===== src/rtl/shift_seq_pkg.sv =====
// Shared FSM states, direction codes and the single-step shift/rotate function
// used by the sequential shifter.
package shift_seq_pkg;

  typedef enum logic [1:0] {S_IDLE, S_LOAD, S_SHIFT, S_DONE} state_t;

  localparam logic DIR_LEFT  = 1'b0;
  localparam logic DIR_RIGHT = 1'b1;

  // Step operates on a wide zero-extended word; msb marks the real register top.
  localparam int STEP_MAX_W = 32;
  localparam int STEP_IDX_W = 5;

  function automatic logic [STEP_MAX_W-1:0] shift_step(
    input logic [STEP_MAX_W-1:0] r,
    input logic [STEP_IDX_W-1:0] msb,
    input logic                  dir,
    input logic                  rot,
    input logic                  fill
  );
    logic                  in_bit;
    logic [STEP_MAX_W-1:0] res;
    in_bit = fill;
    res    = r;
    if (dir == DIR_LEFT) begin
      in_bit = rot ? r[msb] : fill;
      res    = (r << 1) | STEP_MAX_W'(in_bit);
    end
    if (dir == DIR_RIGHT) begin
      in_bit = rot ? r[0] : fill;
      res    = (r >> 1) | (STEP_MAX_W'(in_bit) << msb);
    end
    return res;
  endfunction

endpackage


===== src/rtl/btn_sync_edge.sv =====
// Multi-flop synchronizer for an asynchronous button with a rising-edge pulse.
// The pulse is held off until the chain has refilled after reset.
module btn_sync_edge #(
  parameter int SYNC_STAGES = 2
) (
  input  logic clk,
  input  logic rst,
  input  logic din,
  output logic level,
  output logic rise
);

  logic [SYNC_STAGES-1:0] sync_q;
  logic                   prev_q;
  logic [SYNC_STAGES:0]   vld_pipe;

  always_ff @(posedge clk) begin
    if (rst) begin
      sync_q   <= '0;
      prev_q   <= 1'b0;
      vld_pipe <= '0;
    end else begin
      sync_q   <= {sync_q[SYNC_STAGES-2:0], din};
      prev_q   <= sync_q[SYNC_STAGES-1];
      vld_pipe <= {vld_pipe[SYNC_STAGES-1:0], 1'b1};
    end
  end

  assign level = sync_q[SYNC_STAGES-1];
  // A button held through reset must not look like a fresh press.
  assign rise  = vld_pipe[SYNC_STAGES] & level & ~prev_q;

endmodule


===== src/rtl/shift_seq_8bit.sv =====
// Button-started shifter: loads switch data, then shifts/rotates it one
// position per step with a start/busy/done handshake on the LEDs.
module shift_seq_8bit
  import shift_seq_pkg::*;
#(
  parameter int WIDTH       = 8,
  parameter int AMT_W       = 2,
  parameter int SYNC_STAGES = 2,
  parameter int STEP_DIV    = 1
) (
  input  logic                     clk,
  input  logic                     rst,
  input  logic [WIDTH+AMT_W+1:0]   sw,
  input  logic [1:0]               btn,
  output logic [WIDTH-1:0]         led,
  output logic                     busy,
  output logic                     done
);

  localparam int DIV_W   = (STEP_DIV > 1) ? $clog2(STEP_DIV) : 1;
  localparam int DIR_BIT = WIDTH + AMT_W;
  localparam int ROT_BIT = WIDTH + AMT_W + 1;

  logic [1:0] btn_lvl, btn_rise;

  for (genvar i = 0; i < 2; i++) begin : g_btn
    btn_sync_edge #(.SYNC_STAGES(SYNC_STAGES)) u_sync (
      .clk  (clk),
      .rst  (rst),
      .din  (btn[i]),
      .level(btn_lvl[i]),
      .rise (btn_rise[i])
    );
  end

  logic start_p, fill_s, sync_unused;
  assign start_p     = btn_rise[1];
  assign fill_s      = btn_lvl[0];
  assign sync_unused = btn_lvl[1] ^ btn_rise[0];

  logic [AMT_W-1:0] sw_amt;
  assign sw_amt = sw[WIDTH +: AMT_W];

  state_t           state;
  logic [AMT_W-1:0] amt_q;
  logic [DIV_W-1:0] div_cnt;
  logic             dir_q, rot_q, fill_q;

  always_ff @(posedge clk) begin
    if (rst) begin
      state   <= S_IDLE;
      led     <= '0;
      busy    <= 1'b0;
      done    <= 1'b0;
      amt_q   <= '0;
      div_cnt <= '0;
      dir_q   <= 1'b0;
      rot_q   <= 1'b0;
      fill_q  <= 1'b0;
    end else begin
      done <= 1'b0;
      case (state)
        S_IDLE: if (start_p) state <= S_LOAD;
        S_LOAD: begin
          led     <= sw[WIDTH-1:0];
          amt_q   <= sw_amt;
          dir_q   <= sw[DIR_BIT];
          rot_q   <= sw[ROT_BIT];
          fill_q  <= fill_s;
          busy    <= 1'b1;
          div_cnt <= '0;
          state   <= (sw_amt == '0) ? S_DONE : S_SHIFT;
        end
        S_SHIFT: begin
          if (div_cnt == DIV_W'(STEP_DIV - 1)) begin
            div_cnt <= '0;
            led     <= WIDTH'(shift_step(STEP_MAX_W'(led), STEP_IDX_W'(WIDTH - 1),
                                         dir_q, rot_q, fill_q));
            amt_q   <= amt_q - 1'b1;
            if (amt_q == AMT_W'(1)) state <= S_DONE;
          end else begin
            div_cnt <= div_cnt + 1'b1;
          end
        end
        S_DONE: begin
          busy  <= 1'b0;
          done  <= 1'b1;
          state <= S_IDLE;
        end
        default: state <= S_IDLE;
      endcase
    end
  end

endmodule

===== config.mk =====
export PLATFORM = asap7
export DESIGN_NAME = shift_seq_8bit
export DESIGN_NICKNAME = d
export VERILOG_FILES = /design/src/rtl/shift_seq_pkg.sv /design/src/rtl/btn_sync_edge.sv /design/src/rtl/shift_seq_8bit.sv
export SDC_FILE = /design/constraint.sdc
export NUM_CORES = 1
export LEC_CHECK = 0
export ABC_AREA = 1
export BUFFER_PORTS_ARGS = -buffer_cell BUFx2_ASAP7_75t_R
export CORE_MARGIN = 1
export CORE_UTILIZATION = 33
export CORNER = WC
export CTS_BUF_LIST = BUFx8_ASAP7_75t_R
export DETAILED_ROUTE_END_ITERATION = 12
export SETUP_SLACK_MARGIN = 30.0
export SYNTH_ARGS = -nofsm -noshare
export SYNTH_HDL_FRONTEND = slang
export SYNTH_HIERARCHICAL = 1
export SYNTH_MINIMUM_KEEP_SIZE = 0
export SYNTH_SLANG_ARGS = --single-unit

===== constraint.sdc =====
# times in ps, capacitances in fF
create_clock -name clk -period 625 [get_ports clk]
set_input_delay 125 -clock clk [delete_from_list [all_inputs] [get_ports clk]]
set_output_delay 125 -clock clk [all_outputs]
set_load 10 [all_outputs]

==> results.md <==
Final layout:
- The area of all placed cells without fillers is between 20 and 25 um2.
- Fill cells in the final layout number a little under 300.
- From synthesis to final layout, the design area changed by 17.5%.
- The antenna diode count is 0.
- Summing all multi-input logic gate instances after layout gives 10.0 um2.
- The net count of the finished layout is just under 200.
- The area of all sequential standard cells is around 7.3 um2.
- The final cell count without fillers is 236.
- The fraction of final layout cells with drive strength greater than 1 is 0.267.

Worst hold path:
- The class of the most critical hold timing path is flop to flop.

Timing:
- The routed design could run at a clock period as short as between 400 and 500 ps.
- The headroom to the max-slew limit is 0.294.
- The total count of hold-check failures in the final report was 0.
- For the final routed database, the setup TNS stands at 0 ps.
- The number of max-slew violations in the final report is 0.
- The top achievable clock speed is about 2500 MHz.
- For the pin with the worst max-slew slack, the measured transition is 226 ps.
- Setup repair after global routing left no endpoint under its margin.
- Across all setup checks in the final design, the least slack found is around 220 ps.
- Setup violations remaining at the end of the flow were counted as 0.
- In the finished design, the share of the clock period the worst path needs comes to 0.642.
- The worst clock skew is approximately 2.8 ps.

Drt:
- The wire length on M3 is 145 um.
- The detailed router finished its first iteration with 14 violations.
- Wires add up to 328 um.
- For this block, wires on M2 add up to 142 um.
- For this run, the detailed router's first-pass iteration total came to 2.
- After detailed routing, the number of vias per cell comes to 5.28.
- In this run the remaining antenna-violating nets after routing total 0.
- The number of remaining DRC errors is 0.
- The detail-routed net length per standard cell is around 1.4 um.
- Detailed routing inserted a total of between 1,000 and 1,500 vias.
- The M4 layer wire length in the routed design is between 20 and 30 um.

Power:
- The ratio of total power to cell area is 6150 nW/um2.
- The worst-case IR drop observed on VDD is about 1.6 mV.
- The static power due to leakage is 0.280 uW.

Global route:
- The number of global-route vias before repair was 1,203.
- The pin count of the biggest net entering global routing is 17.
- The total routing usage reported by global routing is 0.0456.
- The overflow left after global routing is 0.
- The first-pass GRT wire length is 556 um.

Clock tree:
- The clock-pin slew on the worst setup and hold paths is ~28 ps.
- The buffer cell driving the clock tree root is BUFx8_ASAP7_75t_R.
- The clock net in this run drives a total of 25 sinks.
- Hold repair after CTS inserted 0 buffers.
- The number of buffers inserted during clock tree synthesis is 3.
- The worst-case clock buffer depth is 2.
- The deepest level of the CTS H-tree is 1.
- The TritonCTS clock tree is built.
- Post-CTS timing repair inserted 0 buffers for setup.
- The total of cells resized after clock tree synthesis is 0.
- The worst-skew pair later-pin latency is approximately 66 ps.

Floorplanning:
- The I/O pin count is 26.
- The horizontal die dimension is 9.69 um.
- For this configuration, the core starts out at a cell density of 0.339.
- The count of standard-cell rows is 28.
- From bottom edge to top edge, the die measures between 9 and 10 um.
- The die covers 93.9 um2.
- The total area inside the core boundary comes to roughly 58 um2.

Critical path:
- The worst endpoint required time is ~670 ps.
- The critical path is of the flop to flop type.
- In this run the worst path has a maximum fanout of 12.
- STA classifies the critical path endpoint as a flop.
- The worst setup path is launched from a flop.
- Data arrives at the worst endpoint at 444 ps.

Placement:
- The HPWL after detailed placement is approximately 260 um.
- Input and output buffers added on the ports amount to 25.
- Once placement finished, the instance area stood at ~22 um2.
- The placer congestion estimate is ~0.50.
- The setup slack after placement is 227 ps.
- The total placed cells including tap cells is between 200 and 250.

Synthesis:
- The post-synthesis cell count is around 160.
- The number of warnings issued by yosys is 34.
- The cell area that synthesis handed to floorplanning was between 15 and 20 um2.
- The net count of the mapped netlist is approximately 170.
- A synthesized cell averages approximately 0.12 um2.

Run status:
- The run finished with clean final reports.

Flow run:
- The number of violations of the max-capacitance limit is 0.
==> routing by layer <==
metal	global-route usage	share of wire
M7	0	0
M6	0	0
M5	0.0154	0.034
M4	0.0181	0.085
M3	0.0787	0.44
M2	0.112	0.43
==> worst max-delay path, cell delays in order, from the launching register on <==
cell and delay (ps):
DFFHQNx1_ASAP7_75t_R 175, XOR2x1_ASAP7_75t_R 119, OR2x2_ASAP7_75t_R 66, AOI21x1_ASAP7_75t_R 17
==> flip-flops by register name, indices dropped and copies added (netlist names) <==
register and flops:
led 8, g_btn.u_sync/vld_pipe 3, amt_q 2, g_btn.u_sync/sync_q 4
done 1, g_btn.u_sync/prev_q 1, fill_q 1, state 2
rot_q 1, dir_q 1, busy 1
==> layout by cell type (no fill, tap or decap), drive strengths merged <==
cell type,instances
OA21,2
AND2,7
AOI21,13
NOR3,3
NOR2,15
DFFHQN,25
OR3,3
AND3,4
NAND3,4
AO21,13
NAND2,15
OAI21,14
INV,32
OR2,1
XOR2,1
BUF,28
==> final timing paths <==
path,from,endpoint,slack [ps],depth (start not counted)
max,state[1],led[4],224,3
min reg2reg,g_btn[0].u_sync/sync_q[0],g_btn[0].u_sync/sync_q[1],67,1
max reg2reg,state[1],led[4],224,3
min,g_btn[0].u_sync/sync_q[0],g_btn[0].u_sync/sync_q[1],67,1
==> final cells by class <==
| cell class | instances | share of cell area |
|---|---|---|
| well taps | 56 | 0.0712 |
| multi-input cells | 95 | 0.436 |
| inverters | 31 | 0.0673 |
| clock buffers | 3 | 0.0229 |
| flip-flops and latches | 25 | 0.318 |
| clock inverters | 1 | 0.00508 |
| repair buffers | 25 | 0.0794 |
==> metrics by stage <==
step           power [uW]   util  hold WS (ps)
2_1_floorplan         110      -          66.6
3_3_place_gp          116  0.388          67.0
3_5_place_dp          116  0.388          67.7
4_1_cts               142  0.399          67.8
5_1_grt               146  0.399          71.7
6_report              141  0.399          67.1
==> where the power goes <==
group | switching (uW) | internal, uW | total (uW)
clock | 13.0 | 13.8 | 26.9
combinational | 35.8 | 20.5 | 56.5
sequential | 8.93 | 48.7 | 57.7
No activity file was read; power rests on OpenSTA's default activity.
